<file path="src/rtl/regwrite_trace_tx_pkg.sv">
// Shared types and constants for the register-write trace transmitter.
// Optional macro REGWRITE_TRACE_TIMESTAMP_EN adds a 16-bit timestamp to every entry.
package trace_pkg;

    localparam int REG_W  = 5;
    localparam int DATA_W = 32;
    localparam int TS_W   = 16;

    localparam logic [2:0] HDR_PLAIN = 3'b101;
    localparam logic [2:0] HDR_TS    = 3'b111;

    localparam int FRAME_LEN_PLAIN = 5;
    localparam int FRAME_LEN_TS    = 7;

    typedef enum logic [2:0] {
        ST_IDLE,
        ST_HDR,
        ST_T1,
        ST_T0,
        ST_D3,
        ST_D2,
        ST_D1,
        ST_D0
    } state_e;

`ifdef REGWRITE_TRACE_TIMESTAMP_EN
    typedef struct packed {
        logic [TS_W-1:0]   ts;
        logic [REG_W-1:0]  rd;
        logic [DATA_W-1:0] data;
    } entry_t;
    localparam logic [2:0] HDR_PREFIX = HDR_TS;
    localparam int         FRAME_LEN  = FRAME_LEN_TS;
`else
    typedef struct packed {
        logic [REG_W-1:0]  rd;
        logic [DATA_W-1:0] data;
    } entry_t;
    localparam logic [2:0] HDR_PREFIX = HDR_PLAIN;
    localparam int         FRAME_LEN  = FRAME_LEN_PLAIN;
`endif

    localparam int ENTRY_W = $bits(entry_t);

endpackage

</file>
<file path="src/rtl/regwrite_trace_tx_if.sv">
// Capture (writeback) and byte-stream signals of the trace transmitter.
interface regwrite_trace_tx_if;
    import trace_pkg::*;

    logic              RegWrite;
    logic [REG_W-1:0]  WriteReg;
    logic [DATA_W-1:0] WriteData;
    logic [7:0]        TxData;
    logic              TxValid;
    logic              TxReady;

    modport master (
        output RegWrite, WriteReg, WriteData, TxReady,
        input  TxData, TxValid
    );

    modport slave (
        input  RegWrite, WriteReg, WriteData, TxReady,
        output TxData, TxValid
    );

endinterface

</file>
<file path="src/rtl/regwrite_trace_tx_fifo.sv">
// Synchronous FIFO; extra pointer bit distinguishes full from empty.
module trace_fifo #(
    parameter int WIDTH = 8,
    parameter int DEPTH = 4
) (
    input  logic             clk,
    input  logic             rst,
    input  logic             push,
    input  logic             pop,
    input  logic [WIDTH-1:0] din,
    output logic [WIDTH-1:0] dout,
    output logic             full,
    output logic             empty
);

    localparam int AW = $clog2(DEPTH);

    logic [WIDTH-1:0] mem [DEPTH];
    logic [AW:0]      wr_ptr, rd_ptr;

    assign empty = (wr_ptr == rd_ptr);
    assign full  = (wr_ptr[AW] != rd_ptr[AW]) && (wr_ptr[AW-1:0] == rd_ptr[AW-1:0]);
    assign dout  = mem[rd_ptr[AW-1:0]];

    always_ff @(posedge clk or posedge rst) begin
        if (rst) begin
            wr_ptr <= '0;
            rd_ptr <= '0;
        end else begin
            if (push && !full)
                wr_ptr <= wr_ptr + 1'b1;
            if (pop && !empty)
                rd_ptr <= rd_ptr + 1'b1;
        end
    end

    always_ff @(posedge clk) begin
        if (push && !full)
            mem[wr_ptr[AW-1:0]] <= din;
    end

endmodule

</file>
<file path="src/rtl/regwrite_trace_tx.sv">
// Traces writes to watched registers and serialises them as byte frames.
// Macro REGWRITE_TRACE_TIMESTAMP_EN: 7-byte frames carrying a 16-bit cycle stamp.
module regwrite_trace_tx
    import trace_pkg::*;
#(
    parameter int          FIFO_DEPTH = 4,
    parameter logic [31:0] WATCH_MASK = 32'h0003_0000
) (
    input  logic                 Clk,
    input  logic                 Rst,
    regwrite_trace_tx_if.slave   trace,
    output logic                 Overflow,
    output logic                 Busy
);

    entry_t push_entry, pop_entry, hold;
    logic   qualify, push, pop, full, empty;
    state_e state, state_nxt;

    assign qualify = trace.RegWrite && (trace.WriteReg != '0) && WATCH_MASK[trace.WriteReg];
    assign push    = qualify && !full;
    // Holding register refills straight from D0 so frames run back to back.
    assign pop     = !empty && ((state == ST_IDLE) || (state == ST_D0 && trace.TxReady));
    assign Busy    = (state != ST_IDLE) || !empty;

`ifdef REGWRITE_TRACE_TIMESTAMP_EN
    logic [TS_W-1:0] ts_cnt;

    always_ff @(posedge Clk or posedge Rst) begin
        if (Rst) ts_cnt <= '0;
        else     ts_cnt <= ts_cnt + 1'b1;
    end

    assign push_entry = '{ts: ts_cnt, rd: trace.WriteReg, data: trace.WriteData};
`else
    assign push_entry = '{rd: trace.WriteReg, data: trace.WriteData};
`endif

    trace_fifo #(
        .WIDTH (ENTRY_W),
        .DEPTH (FIFO_DEPTH)
    ) u_fifo (
        .clk   (Clk),
        .rst   (Rst),
        .push  (push),
        .pop   (pop),
        .din   (push_entry),
        .dout  (pop_entry),
        .full  (full),
        .empty (empty)
    );

    always_ff @(posedge Clk or posedge Rst) begin
        if (Rst) begin
            hold     <= '0;
            Overflow <= 1'b0;
        end else begin
            if (pop)
                hold <= pop_entry;
            if (qualify && full)
                Overflow <= 1'b1;
        end
    end

    always_ff @(posedge Clk or posedge Rst) begin
        if (Rst) state <= ST_IDLE;
        else     state <= state_nxt;
    end

    always_comb begin
        state_nxt = state;
        case (state)
            ST_IDLE: if (!empty) state_nxt = ST_HDR;
`ifdef REGWRITE_TRACE_TIMESTAMP_EN
            ST_HDR:  if (trace.TxReady) state_nxt = ST_T1;
            ST_T1:   if (trace.TxReady) state_nxt = ST_T0;
            ST_T0:   if (trace.TxReady) state_nxt = ST_D3;
`else
            ST_HDR:  if (trace.TxReady) state_nxt = ST_D3;
`endif
            ST_D3:   if (trace.TxReady) state_nxt = ST_D2;
            ST_D2:   if (trace.TxReady) state_nxt = ST_D1;
            ST_D1:   if (trace.TxReady) state_nxt = ST_D0;
            ST_D0:   if (trace.TxReady) state_nxt = empty ? ST_IDLE : ST_HDR;
            default: state_nxt = ST_IDLE;
        endcase
    end

    always_comb begin
        trace.TxValid = 1'b1;
        trace.TxData  = 8'h00;
        case (state)
            ST_HDR:  trace.TxData = {HDR_PREFIX, hold.rd};
`ifdef REGWRITE_TRACE_TIMESTAMP_EN
            ST_T1:   trace.TxData = hold.ts[15:8];
            ST_T0:   trace.TxData = hold.ts[7:0];
`endif
            ST_D3:   trace.TxData = hold.data[31:24];
            ST_D2:   trace.TxData = hold.data[23:16];
            ST_D1:   trace.TxData = hold.data[15:8];
            ST_D0:   trace.TxData = hold.data[7:0];
            default: trace.TxValid = 1'b0;
        endcase
    end

endmodule

</file>
<file path="src/flat_wrapper.sv">
// flat-port wrapper written by rule: the top's interface ports become plain ports
module regwrite_trace_tx_flat import trace_pkg::*;
#(
    parameter int          FIFO_DEPTH = 4,
    parameter logic [31:0] WATCH_MASK = 32'h0003_0000
)
  (Clk, Rst, Overflow, Busy, trace_RegWrite, trace_WriteReg, trace_WriteData, trace_TxReady, trace_TxData, trace_TxValid);
  regwrite_trace_tx_if trace_i ();
  input  logic Clk;
  input  logic Rst;
  output logic Overflow;
  output logic Busy;
  input wire logic [$bits(trace_i.RegWrite)-1:0] trace_RegWrite;
  input wire logic [$bits(trace_i.WriteReg)-1:0] trace_WriteReg;
  input wire logic [$bits(trace_i.WriteData)-1:0] trace_WriteData;
  input wire logic [$bits(trace_i.TxReady)-1:0] trace_TxReady;
  output wire logic [$bits(trace_i.TxData)-1:0] trace_TxData;
  output wire logic [$bits(trace_i.TxValid)-1:0] trace_TxValid;
  assign trace_i.RegWrite = trace_RegWrite;
  assign trace_i.WriteReg = trace_WriteReg;
  assign trace_i.WriteData = trace_WriteData;
  assign trace_i.TxReady = trace_TxReady;
  assign trace_TxData = trace_i.TxData;
  assign trace_TxValid = trace_i.TxValid;
  regwrite_trace_tx #(.FIFO_DEPTH(FIFO_DEPTH), .WATCH_MASK(WATCH_MASK)) u_core (.Clk(Clk), .Rst(Rst), .trace(trace_i), .Overflow(Overflow), .Busy(Busy));
endmodule
</file>
<file path="config.mk">
export PLATFORM = ihp-sg13g2
export DESIGN_NAME = regwrite_trace_tx_flat
export DESIGN_NICKNAME = d
export VERILOG_FILES = /design/src/rtl/regwrite_trace_tx_pkg.sv /design/src/rtl/regwrite_trace_tx_if.sv /design/src/rtl/regwrite_trace_tx_fifo.sv /design/src/rtl/regwrite_trace_tx.sv /design/src/flat_wrapper.sv
export SDC_FILE = /design/constraint.sdc
export NUM_CORES = 1
export LEC_CHECK = 0
export BUFFER_PORTS_ARGS = -buffer_cell sg13g2_buf_2
export CAP_MARGIN = 20
export CORE_ASPECT_RATIO = 0.8
export CORE_MARGIN = 20
export CORE_UTILIZATION = 40
export CTS_CLUSTER_DIAMETER = 40
export DETAILED_ROUTE_END_ITERATION = 16
export PLACE_DENSITY_LB_ADDON = 0.12
export SETUP_SLACK_MARGIN = 0.3
export SYNTH_ARGS = -nofsm -noshare
export SYNTH_HDL_FRONTEND = slang
export SYNTH_SLANG_ARGS = --single-unit
</file>
<file path="constraint.sdc">
create_clock -name Clk -period 3.3 [get_ports Clk]
set_input_delay 0.66 -clock Clk [delete_from_list [all_inputs] [get_ports Clk]]
set_output_delay 0.66 -clock Clk [all_outputs]
set_load 0.005 [all_outputs]
</file>
Yosys cells after proc, flatten, opt, wreduce, memory -nomap -nowiden. Memory sizes are Yosys's and may differ from the RTL's. A register that Yosys moved wholly into a read port is not among the register bits. Cells that the tools add are included.

Add/subtract/negate cells: 2. Order comparisons: 1. Equality and inequality tests: 14. Multiplexer cells: 13. Reduce and logical (&&, ||, !) cells: 18.

Operators by type and width (count): 8-bit one-hot mux with 5 select lines (1); 3-bit two-way mux (6); 3-bit one-hot mux with 6 select lines (1); 3-bit == test, second input constant (4); 2-bit != test, second input constant (6); 1-bit logical AND (9); 3-bit by 1-bit adder with 3-bit output, second input constant (2); 5-bit by 6-bit less-than comparator with 1-bit output, second input constant (1); 6-bit AND reduction (1); 1-bit two-way mux (5); 5-bit nonzero test (1); 5-bit OR reduction (1); 3-bit by 1-bit == test with 1-bit output, second input constant (1); 3-bit == test (1); 3-bit logical NOT (1); 3-bit nonzero test (1); 2-bit == test (1); 1-bit logical NOT (2); 1-bit logical OR (2); 1-bit != test (1).

Register bits after elaboration: 10. Bits in writable memories: 148. Memory bits (read-only): 32. Bits of input ports: 41. Output and inout port bits: 11. Word-level logic and storage cells: 54. Memories: 2.

Memories: u_core.u_fifo.mem (words 4, width 37, rd ports 1, clocked after memory_dff 1, write ports 1, line regwrite_trace_tx_fifo.sv:18) `logic [WIDTH-1:0] mem [DEPTH];`; (no name shown) (words 32, width 1, rd ports 1, clocked after memory_dff 0, write ports 0, line regwrite_trace_tx.sv:20) `assign qualify = trace.RegWrite && (trace.WriteReg != '0) && WATCH_MASK[trace.WriteReg];`.

Logic depth before layout (Yosys ltp). Gate-level depths: netlist (run 1).

Depth in word-level cells: 7. Gate-level depth with buffers: 9. Gate-level depth less buffers: 4.

By module. Synthesis (run 1) repeated with hierarchy kept, for this count alone.

Cells, all modules: 559. Area, all modules: 16015.6 um2.

By module, submodules not included: trace_fifo (times used 1, cells each 406, area each 12475.8 um2, seq. area each 7544.3 um2); regwrite_trace_tx (times used 1, cells each 153, area each 3539.8 um2, seq. area each 2008.5 um2).

Worst setup path after synthesis (run 1). Ideal clock, no wire load.

Path kind: input -> register. From: input trace_WriteReg[1]. To: memory u_core.u_fifo.mem[3][18] (netlist bit). Arrival: 1481 ps. Required time: 3182 ps. Setup slack: 1701 ps. Stages on the path: 7. Cell sequence: nand2b_1 nor4_2 nand4_1 buf_4 buf_16 buf_16 mux2_1.

Cells in the longest elaborated chain, start to end: 7. Elaborated cells on any way between the ends: 9.

Ends and longest elaborated chain: start, declared (line flat_wrapper.sv:14) `input wire logic [$bits(trace_i.WriteReg)-1:0] trace_WriteReg;`; memory read 32 x 1 bit or 5-bit nonzero test (tied branches); 1-bit two-way mux (implied by the code) or 1-bit logical AND (tied branches) (line regwrite_trace_tx.sv:20); 1-bit logical AND * (line regwrite_trace_tx.sv:20); 1-bit logical AND * (line regwrite_trace_tx.sv:21) `assign push = qualify && !full;`; 1-bit logical AND * (line regwrite_trace_tx_fifo.sv:38) `if (push && !full)`; 1-bit two-way mux * (line regwrite_trace_tx_fifo.sv:38); 1-bit two-way mux (implied by the code) * (line regwrite_trace_tx_fifo.sv:39) `mem[wr_ptr[AW-1:0]] <= din;`; end, declared (line regwrite_trace_tx_fifo.sv:18).

Every way passes the cells marked *; elsewhere a longest branch is shown, timed or not. The select of a mux whose other input is x is not followed.

Final worst setup path (run 1).
From: register u_core.state[1]. To: output trace_TxData[2].

Cells in the longest elaborated chain, start to end: 2. Elaborated cells on any way between the ends: 6.

Ends and longest elaborated chain: start, declared (line regwrite_trace_tx.sv:18) `state_e state, state_nxt;`; start signal, assigned (line regwrite_trace_tx.sv:67) `else state <= state_nxt;`; 3-bit == test or 3-bit by 1-bit == test with 1-bit output (tied branches) (line regwrite_trace_tx.sv:92) `case (state)`; 8-bit one-hot mux with 5 select lines * (line regwrite_trace_tx.sv:92); end, declared (line flat_wrapper.sv:17) `output wire logic [$bits(trace_i.TxData)-1:0] trace_TxData;`.

Every way passes the cells marked *; elsewhere a longest branch is shown, timed or not.

==> implementation parameters, run 1 <==
Parameter                              Value

Die
  Overall die area    57760 um^2
  Number of ports placed on the die boundary    52
  Starting density of the core    0.4128
  DIE WIDTH    263.8 um
  Placeable core region    38810 um^2
  DIE HEIGHT    219.0 um
  Placement row count    46
  Tap Count    0

STA
  Shortest period the worst path allows    2.355 ns
  Hold Vio Cnt, Final    0
  Slew at the pin closest to its max-slew limit    0.6747 ns
  Worst clock skew    0.005474 ns
  Relative max-transition margin    0.7309
  Max-slew violation total from the final report    0
  Endpoints failing setup    0
  Number of max-fanout violations in the final report    1
  Fmax    424.6 MHz
  Total Neg Setup Slack    0 ns
  Final period utilization    0.7138
  Unrepaired setup endpoints after global routing    no

Synthesis
  Part of the Yosys area used for sequential elements    0.5963
  Post-synth top area share    0.5963
  Syn avg cell area    28.87 um^2
  Post-synthesis register bit count    195
  Most area-hungry cell type in the Yosys netlist    sg13g2_dfrbpq_1
  Yosys synthesis warning count    1
  Number of library cell types mapped by synthesis    28
  Most area-consuming cells after synthesis    sg13g2_dfrbpq_1 (60%), sg13g2_mux2_1 (20%), sg13g2_mux4_1 (9.0%)
  Total standard cell area after synthesis    16020 um^2
  Post-Synthesis Cells    555

Finish
  Commonest cells after routing, fill and taps aside    sg13g2_dfrbpq_1 (195), sg13g2_mux2_1 (174), sg13g2_tiehi (148)
  Nets    860
  Sequential standard cell area    9553 um^2
  # diodes    0
  Layout cell share with drive strength beyond 1    0.1293
  Non-filler instance count after layout    820
  Number of filler instances in the final layout    2086
  Area overhead of the layout relative to synthesis    16.48%
  Most common library cell in the layout ignoring fill and taps    sg13g2_dfrbpq_1
  Total area of multi-input combinational cells    5579 um^2

Clock tree
  CTS-repair resized insts    0
  CTS Hold Bufs    0
  Clock input transition at the sequential cells of the worst setup and hold paths    0.03 ns
  Root cell of the clock tree    sg13g2_buf_8
  Cts bufs inserted    49
  Number of setup buffers added after CTS    0
  Clock Latency Late Sink    0.37 ns
  H-tree levels    5
  TritonCTS clock tree    done
  Total clock sinks    195
  Longest Clk Path Bufs    3

Detailed routing
  ANT nets after route    0
  Wire length per cell    32.63 um
  Metal3 Wirelength    12370 um
  Post-route DRC    0
  Number of DRC markers after the initial detailed-route iteration    176
  Via/cell ratio    5.884
  Via Count    4825
  First-pass DRT Iterations    4
  Wire length reported by the detailed router    26760 um
  Wl on Metal2    14340 um
  WL Metal4    55 um

Worst setup path
  Kind of critical path    reg -> out
  Critical path data required time    2.64 ns
  Maximum fanout count along the critical path    8
  Type of origin of the critical path    flip-flop
  List of cells traversed by the critical path    buf_1, buf_1, mux2_1, a22oi_1, nand2b_1, o21ai_1, buf_2
  Worst-path cell with the longest stage delay    sg13g2_dfrbpq_1
  Destination of the worst register-to-register timing path    u_core.u_fifo.mem[3][13]$_DFFE_PP_
  FF-to-FF Start    u_core.u_fifo.rd_ptr[0]$_DFFE_PP0P_
  Critical Path Sink Type    output pin
  Reg2reg setup slack    1.45 ns
  Longest individual stage delay on the worst path    0.28 ns
  Depth of the worst register-to-register path    5
  Most Frequent Cell on Critical Path    sg13g2_buf_1
  Data arrival time of the worst path    1.70 ns

Placement
  Number of placed cells counting well taps    768
  Number of port buffers    51
  Placer's final routability congestion estimate    0.4977
  Total half-perimeter wirelength after legalization and detailed placement    20150 um

Power
  Worst-case vdd ir drop    0.01078 V
  PD cells    459.6 nW/um^2
  Post-route total power    8.576 mW
  Static leakage    1391 nW

Status
  Failing checks    fanout limit
  Status    complete, but fails checks

Hold path
  Critical hold path startpoint    u_core.u_fifo.mem[1][35]$_DFFE_PP_
  Worst Hold End    u_core.u_fifo.mem[1][35]$_DFFE_PP_
  Kind of path behind the tightest hold check    reg -> reg
  Number of cells on the worst hold path    1

GRT
  Maximum number of pins on one net before global-route repair    17
  Wire length of the first global-routing pass    41390 um
  Grt ovf    0
  GRT Total Usage    0.06334
  Vias in the first global route    5588
  Antenna violations before repair    0

Job
  Maximum Capacitance Violations    0
flip-flops by register name, summed over array words and instances, names as in the netlist:
register              cells
u_core.Overflow           1
u_core.u_fifo.rd_ptr      3
u_core.u_fifo.wr_ptr      3
u_core.u_fifo.mem       148
u_core.hold              37
u_core.state              3
synth_stat cells:
library cell / number
sg13g2_buf_1: 14
sg13g2_a221oi_1: 1
sg13g2_nand4_1: 6
sg13g2_inv_1: 7
sg13g2_nor4_2: 1
sg13g2_buf_2: 8
sg13g2_nand2b_1: 16
sg13g2_xnor2_1: 9
sg13g2_mux2_1: 174
sg13g2_nor3_1: 1
sg13g2_tiehi: 1
sg13g2_and2_1: 14
sg13g2_dfrbpq_1: 195
sg13g2_nand3_1: 3
sg13g2_buf_8: 1
sg13g2_nor2_1: 5
sg13g2_nand2_1: 9
sg13g2_buf_4: 7
sg13g2_nand3b_1: 1
sg13g2_and3_1: 2
sg13g2_a21oi_1: 5
sg13g2_buf_16: 12
sg13g2_a22oi_1: 9
sg13g2_xor2_1: 1
sg13g2_or2_1: 1
sg13g2_mux4_1: 38
sg13g2_nor2b_1: 4
sg13g2_o21ai_1: 10
per-layer routing:
metal	up-vias	track usage	part of all wire
Metal2	2204	0.1499	0.54
Metal5	-	0	0
Metal4	0	0	0.0021
Metal3	17	0.1076	0.46
Metal1	2604	-	-
worst max-delay path: cells and delay by family (launching register included):
family | cells | cell delay, ns
compound gates | 2 | 0.19
mux | 1 | 0.21
simple gates | 1 | 0.10
flops | 1 | 0.28
buf+inv | 3 | 0.56
where the power goes:
part / internal [mW] / switching (mW)
clock: 1.44 / 0.712
combinational: 1.16 / 0.680
sequential: 4.28 / 0.304
metrics by stage:
stage	setup slack, ns	hold slack (ns)	cell area (um^2)	util
floorplan	1.611	0.2541	17090	-
global route	0.7985	0.2810	18660	0.4808
global placement	0.7944	0.2648	17140	0.4417
finish	0.9446	0.2751	18660	0.4808
detailed placement	0.7518	0.2693	17140	0.4417
CTS	0.9154	0.2767	18660	0.4808
cells by family (layout without fill, tap and decap cells):
family	count (synthesis)	after routing	share of synthesized area
AND/OR/NAND/NOR	63	63	0.03624
flip-flops	195	195	0.5963
XOR/XNOR	10	10	0.009060
multiplexers	212	212	0.2874
other	1	148	0.0004530
AO/OA/AOI/OAI	25	25	0.01549
buffers and inverters	49	167	0.05504
how the worst max path moves through the flow:
| stage | start | end | slack, ns | cells after the start |
|---|---|---|---|---|
| CTS | u_core.state[1]$_DFFE_PP0P_ | trace_TxData[1] | 0.92 | 7 |
| detailed placement | trace_WriteReg[1] | u_core.u_fifo.mem[3][8]$_DFFE_PP_ | 0.75 | 6 |
| finish | u_core.state[1]$_DFFE_PP0P_ | trace_TxData[2] | 0.94 | 7 |
| global placement | trace_WriteReg[1] | u_core.u_fifo.mem[3][13]$_DFFE_PP_ | 0.79 | 6 |
| global route | u_core.state[1]$_DFFE_PP0P_ | trace_TxData[2] | 0.80 | 7 |
| floorplan | Rst | u_core.Overflow$_DFFE_PP0P_ | 1.61 | 1 |
area by class of cell:
| class | instances | area share |
|---|---|---|
| tie cells | 148 | 0.05756 |
| multi-input cells | 310 | 0.2990 |
| clock inverters | 3 | 0.0008751 |
| clock buffers | 49 | 0.08060 |
| flip-flops and latches | 195 | 0.5119 |
| inverters | 7 | 0.002042 |
| repair buffers | 108 | 0.04803 |
(Power assumes the default switching activity.)
==> inputs of run 2 (changes only) <==
Clock period 3.3 ns to 2.4 ns, I/O delays scaled along.
==> implementation parameters, run 2 (synthesis results as in run 1) <==
Parameter                              Value

Finish
  Most common library cell in the layout ignoring fill and taps    sg13g2_dfrbpq_1
  Commonest cells after routing, fill and taps aside    sg13g2_dfrbpq_1 (195), sg13g2_mux2_1 (174), sg13g2_tiehi (148)
  Layout cell share with drive strength beyond 1    0.1337
  Sequential standard cell area    9553 um^2
  Number of filler instances in the final layout    2083
  # diodes    0
  Nets    863
  Flip-flop count of the largest register after layout    148
  Total area of multi-input combinational cells    5579 um^2
  Area overhead of the layout relative to synthesis    16.63%

Job
  Maximum Capacitance Violations    0

Placement
  Number of port buffers    51
  Total half-perimeter wirelength after legalization and detailed placement    19700 um
  Placer's final routability congestion estimate    0.4994

Detailed routing
  First-pass DRT Iterations    4
  Via/cell ratio    5.877
  ANT nets after route    0
  Via Count    4837
  Wire length reported by the detailed router    26290 um
  Wire length per cell    31.95 um
  Number of DRC markers after the initial detailed-route iteration    205
  Post-route DRC    0

Die
  Starting density of the core    0.4128
  DIE WIDTH    263.8 um
  Overall die area    57760 um^2
  Tap Count    0
  DIE HEIGHT    219.0 um
  Placement row count    46
  Number of ports placed on the die boundary    52
  Placeable core region    38810 um^2

Status
  Status    complete, but fails checks
  Failing checks    fanout limit

Worst setup path
  Critical Path Sink Type    output pin
  Kind of critical path    reg -> out
  Maximum fanout count along the critical path    8
  Critical path data required time    1.92 ns
  Data arrival time of the worst path    1.48 ns
  Type of origin of the critical path    flip-flop

Power
  Worst-case vdd ir drop    0.005824 V
  Post-route total power    11.79 mW
  PD cells    631.2 nW/um^2
  Static leakage    1392 nW

GRT
  Antenna violations before repair    0
  Maximum number of pins on one net before global-route repair    17
  Grt ovf    0
  Vias in the first global route    5651
  Wire length of the first global-routing pass    40330 um
  GRT Total Usage    0.06160

STA
  Fmax    509.4 MHz
  Relative max-transition margin    0.8252
  Unrepaired setup endpoints after global routing    no
  Final period utilization    0.8180
  Slew at the pin closest to its max-slew limit    0.4384 ns
  Max-slew violation total from the final report    0
  Endpoints failing setup    0
  Number of max-fanout violations in the final report    1
  Shortest period the worst path allows    1.963 ns
  Total Neg Setup Slack    0 ns
  Hold Vio Cnt, Final    0
  Worst clock skew    0.005434 ns
  Worst Hold Margin    0.2728 ns

Clock tree
  Longest Clk Path Bufs    3
  Clock Latency Late Sink    0.37 ns
  Total clock sinks    195
  Cts bufs inserted    49
  TritonCTS clock tree    done
  H-tree levels    5
  Root cell of the clock tree    sg13g2_buf_8
  Clock input transition at the sequential cells of the worst setup and hold paths    0.03 ns

Hold path
  Kind of path behind the tightest hold check    reg -> reg
[run 2: critical path, cell delays in order, from the launching register on]
cell             delay, ns
sg13g2_dfrbpq_1       0.22
sg13g2_buf_1          0.15
sg13g2_buf_1          0.19
sg13g2_and2_1         0.15
sg13g2_a22oi_1        0.09
sg13g2_o21ai_1        0.18
sg13g2_buf_2          0.13
[run 2: what timing repair did]
item / CTS / global route
setup buffers: 0 / 0
endpoints found under the setup margin: 1 / 3
hold buffers: 0 / 0
pin swaps: 0 / 1
resized for setup: 1 / 3
[run 2: path summary, 6_finish.rpt]
check | from | endpoint | slack, ns | cells past startpoint
max reg2reg | u_core.u_fifo.rd_ptr[0]$_DFFE_PP0P_ | u_core.hold[12]$_DFFE_PP0P_ | 0.63 | 6
min in group asynchronous | Rst | u_core.Overflow$_DFFE_PP0P_ | 0.39 | 2
min reg2reg | u_core.u_fifo.mem[3][33]$_DFFE_PP_ | u_core.u_fifo.mem[3][33]$_DFFE_PP_ | 0.27 | 1
max | u_core.state[2]$_DFFE_PP0P_ | trace_TxData[2] | 0.44 | 6
min | u_core.u_fifo.mem[3][33]$_DFFE_PP_ | u_core.u_fifo.mem[3][33]$_DFFE_PP_ | 0.27 | 1
max in group asynchronous | Rst | u_core.hold[15]$_DFFE_PP0P_ | 1.51 | 4
[run 2: metrics by stage]
stage | setup slack, ns | std cells | area [um^2] | util
5_1_grt | 0.3089 | 823 | 18680 | 0.4814
2_1_floorplan | 0.8910 | 702 | 17090 | -
4_1_cts | 0.3479 | 823 | 18680 | 0.4813
3_3_place_gp | 0.5220 | 771 | 17160 | 0.4421
3_5_place_dp | 0.4892 | 771 | 17160 | 0.4421
6_report | 0.4369 | 823 | 18680 | 0.4814
[run 2: report_power, final]
part	total [mW]	internal (mW)	switching, mW
logic	2.52	1.60	0.922
registers	6.30	5.89	0.415
clock network	2.97	1.98	0.990
[run 2: area by class of cell]
class	instances	share of cell area
flip-flops and latches	195	0.5113
multi-input cells	310	0.2986
clock buffers	49	0.08050
tie cells	148	0.05749
repair buffers	111	0.04914
inverters	7	0.002136
clock inverters	3	0.0008740
[run 2: routing by layer]
metal / vias up / track usage / wire length, um / part of all wire
Metal1: 2599 / - / - / -
Metal2: 2212 / 0.1399 / 13550 / 0.52
Metal3: 24 / 0.1093 / 12570 / 0.48
Metal4: 2 / 0 / 138 / 0.0052
Metal5: - / 0 / 42 / 0.0016
==> inputs of run 3 (changes only) <==
Settings changed: ABC_AREA set to 1.
Clock period 2.4 ns to 1.68 ns, I/O delays scaled along.
==> implementation parameters, run 3 <==
Parameter                              Value

Worst setup path
  Kind of critical path    reg -> out
  Data arrival time of the worst path    1.21 ns
  Maximum fanout count along the critical path    8
  Critical Path Sink Type    output pin
  Critical path data required time    1.34 ns
  Reg2reg setup slack    0.17 ns
  Type of origin of the critical path    flip-flop

Status
  Failing checks    fanout limit
  Status    complete, but fails checks

GRT
  Wire length of the first global-routing pass    58610 um
  Maximum number of pins on one net before global-route repair    17
  Grt ovf    0
  GRT Total Usage    0.07815
  Antenna violations before repair    0
  Vias in the first global route    8624

STA
  Worst Hold Margin    0.1625 ns
  Slew at the pin closest to its max-slew limit    0.4134 ns
  Max-slew violation total from the final report    0
  Hold Vio Cnt, Final    0
  Shortest period the worst path allows    1.548 ns
  Total Neg Setup Slack    0 ns
  Relative max-transition margin    0.8351
  Endpoints failing setup    0
  Fmax    646.0 MHz
  Number of max-fanout violations in the final report    1
  Final period utilization    0.9214
  Worst clock skew    0.006767 ns
  Unrepaired setup endpoints after global routing    yes

Detailed routing
  First-pass DRT Iterations    5
  Via Count    8183
  ANT nets after route    0
  Number of DRC markers after the initial detailed-route iteration    384
  Wire length reported by the detailed router    38540 um
  WL Metal4    730 um
  Post-route DRC    0
  Metal3 Wirelength    19260 um
  Via/cell ratio    5.695
  Wire length per cell    26.82 um
  Wl on Metal2    18540 um

Finish
  Area overhead of the layout relative to synthesis    18.84%
  Layout cell share with drive strength beyond 1    0.1921
  Flip-flop count of the largest register after layout    148
  Final design utilization    0.4920
  Commonest cells after routing, fill and taps aside    sg13g2_nand2_1 (271), sg13g2_dfrbpq_1 (187), sg13g2_tiehi (148)
  Most common library cell in the layout ignoring fill and taps    sg13g2_nand2_1
  Nets    1477
  # diodes    0

Synthesis
  Leading cell types by count after synthesis    sg13g2_nand2_1 (277), sg13g2_dfrbpq_1 (195), sg13g2_nand4_1 (135)
  Syn avg cell area    16.97 um^2
  Post-Synthesis Cells    1080
  Yosys synthesis warning count    1
  Dominant cell by count in the synthesized netlist    sg13g2_nand2_1
  Most area-consuming cells after synthesis    sg13g2_dfrbpq_1 (52%), sg13g2_nand2_1 (11%), sg13g2_nand4_1 (8.0%)
  Total standard cell area after synthesis    18330 um^2
  Post-synth top area share    0.5212
  Number of library cell types mapped by synthesis    28
  Post-synthesis register bit count    195
  Main flop type after synthesis    sg13g2_dfrbpq_1
  Most area-hungry cell type in the Yosys netlist    sg13g2_dfrbpq_1
  Part of the Yosys area used for sequential elements    0.5212

Clock tree
  Longest Clk Path Bufs    3
  CTS Hold Bufs    0
  H-tree levels    5
  TritonCTS clock tree    done
  Clock input transition at the sequential cells of the worst setup and hold paths    0.03 ns
  Clock Latency Late Sink    0.38 ns
  Root cell of the clock tree    sg13g2_buf_8
  Total clock sinks    195
  Cts bufs inserted    49

Placement
  Placer's final routability congestion estimate    0.4721
  Total half-perimeter wirelength after legalization and detailed placement    28890 um
  Number of port buffers    51

Power
  Static leakage    1508 nW
  Worst-case vdd ir drop    0.04013 V
  PD cells    831.4 nW/um^2

Die
  Starting density of the core    0.4140
  Tap Count    0
  Placeable core region    44280 um^2
  Placement row count    49
  Overall die area    64650 um^2
  DIE HEIGHT    231.5 um
  Number of ports placed on the die boundary    52
  DIE WIDTH    279.3 um

Hold path
  Kind of path behind the tightest hold check    in -> reg

Job
  Maximum Capacitance Violations    0
## run 3: final cells by class
class | instances | area (um^2)
fill | 2660 | 22490
sequential | 195 | 9567
multi-input combinational | 771 | 7044
timing repair buffer | 253 | 2433
clock buffer | 49 | 1504
tie | 148 | 1074
inverter | 18 | 143.3
clock inverter | 3 | 16.33
## run 3: repair_timing
action / CTS / global route
hold endpoints to repair: 0 / 0
endpoints found under the setup margin: 132 / 151
pin swaps: 14 / 13
gates resized for setup: 18 / 43
setup buffers: 38 / 12
cloned: 0 / 0
## run 3: per-stage QoR
stage               power (mW)  setup WS (ns)  instance area (um^2)  std cells
floorplan                12.21         0.3150                 19400       1227
global placement         13.25         0.1419                 19590       1334
detailed placement       13.29        0.01618                 19600       1335
CTS                      17.81         0.1017                 21490       1425
global route             19.00        0.03895                 21780       1437
finish                   18.11         0.1321                 21780       1437
## run 3: report_power, final
group,internal (mW),switching (mW)
Combinational,2.09,2.92
Sequential,8.29,0.555
Clock,2.83,1.42
## run 3: kinds of logic (layout without fill, tap and decap cells)
logic type             count (synthesis)  after routing  synth area share
AO/OA/AOI/OAI                         99             99           0.05366
other                                  1            148         0.0003960
buffers and inverters                113            323           0.09613
XOR/XNOR                               9              9          0.007128
AND/OR/NAND/NOR                      663            663            0.3215
flip-flops                           195            195            0.5212
## run 3: worst paths after layout
check | start | endpoint | cells past startpoint
worst min-delay path | trace_WriteData[22] | u_core.u_fifo.mem[3][22]$_DFFE_PP_ | 3
worst max-delay path | u_core.state[0]$_DFFE_PP0P_ | trace_TxData[2] | 7
max in group asynchronous | Rst | u_core.u_fifo.rd_ptr[2]$_DFFE_PP0P_ | 4
worst max register to register | u_core.state[0]$_DFFE_PP0P_ | u_core.state[0]$_DFFE_PP0P_ | 18
min in group asynchronous | Rst | u_core.hold[28]$_DFFE_PP0P_ | 2
worst min register to register | u_core.u_fifo.mem[0][33]$_DFFE_PP_ | u_core.u_fifo.mem[0][33]$_DFFE_PP_ | 2
## run 3: metal layers
layer	up-vias	global-route usage	share of wire
Metal1	4403	-	-
Metal5	-	0	0
Metal4	0	0	0.019
Metal3	116	0.1446	0.50
Metal2	3664	0.1696	0.48
## run 3: worst max-delay path, stage by stage (launching register included)
cell	delay, ns
sg13g2_dfrbpq_2	0.21
sg13g2_buf_8	0.10
sg13g2_inv_8	0.02
sg13g2_nor3_2	0.12
sg13g2_buf_8	0.12
sg13g2_a22oi_1	0.07
sg13g2_nand3_1	0.10
sg13g2_buf_2	0.10
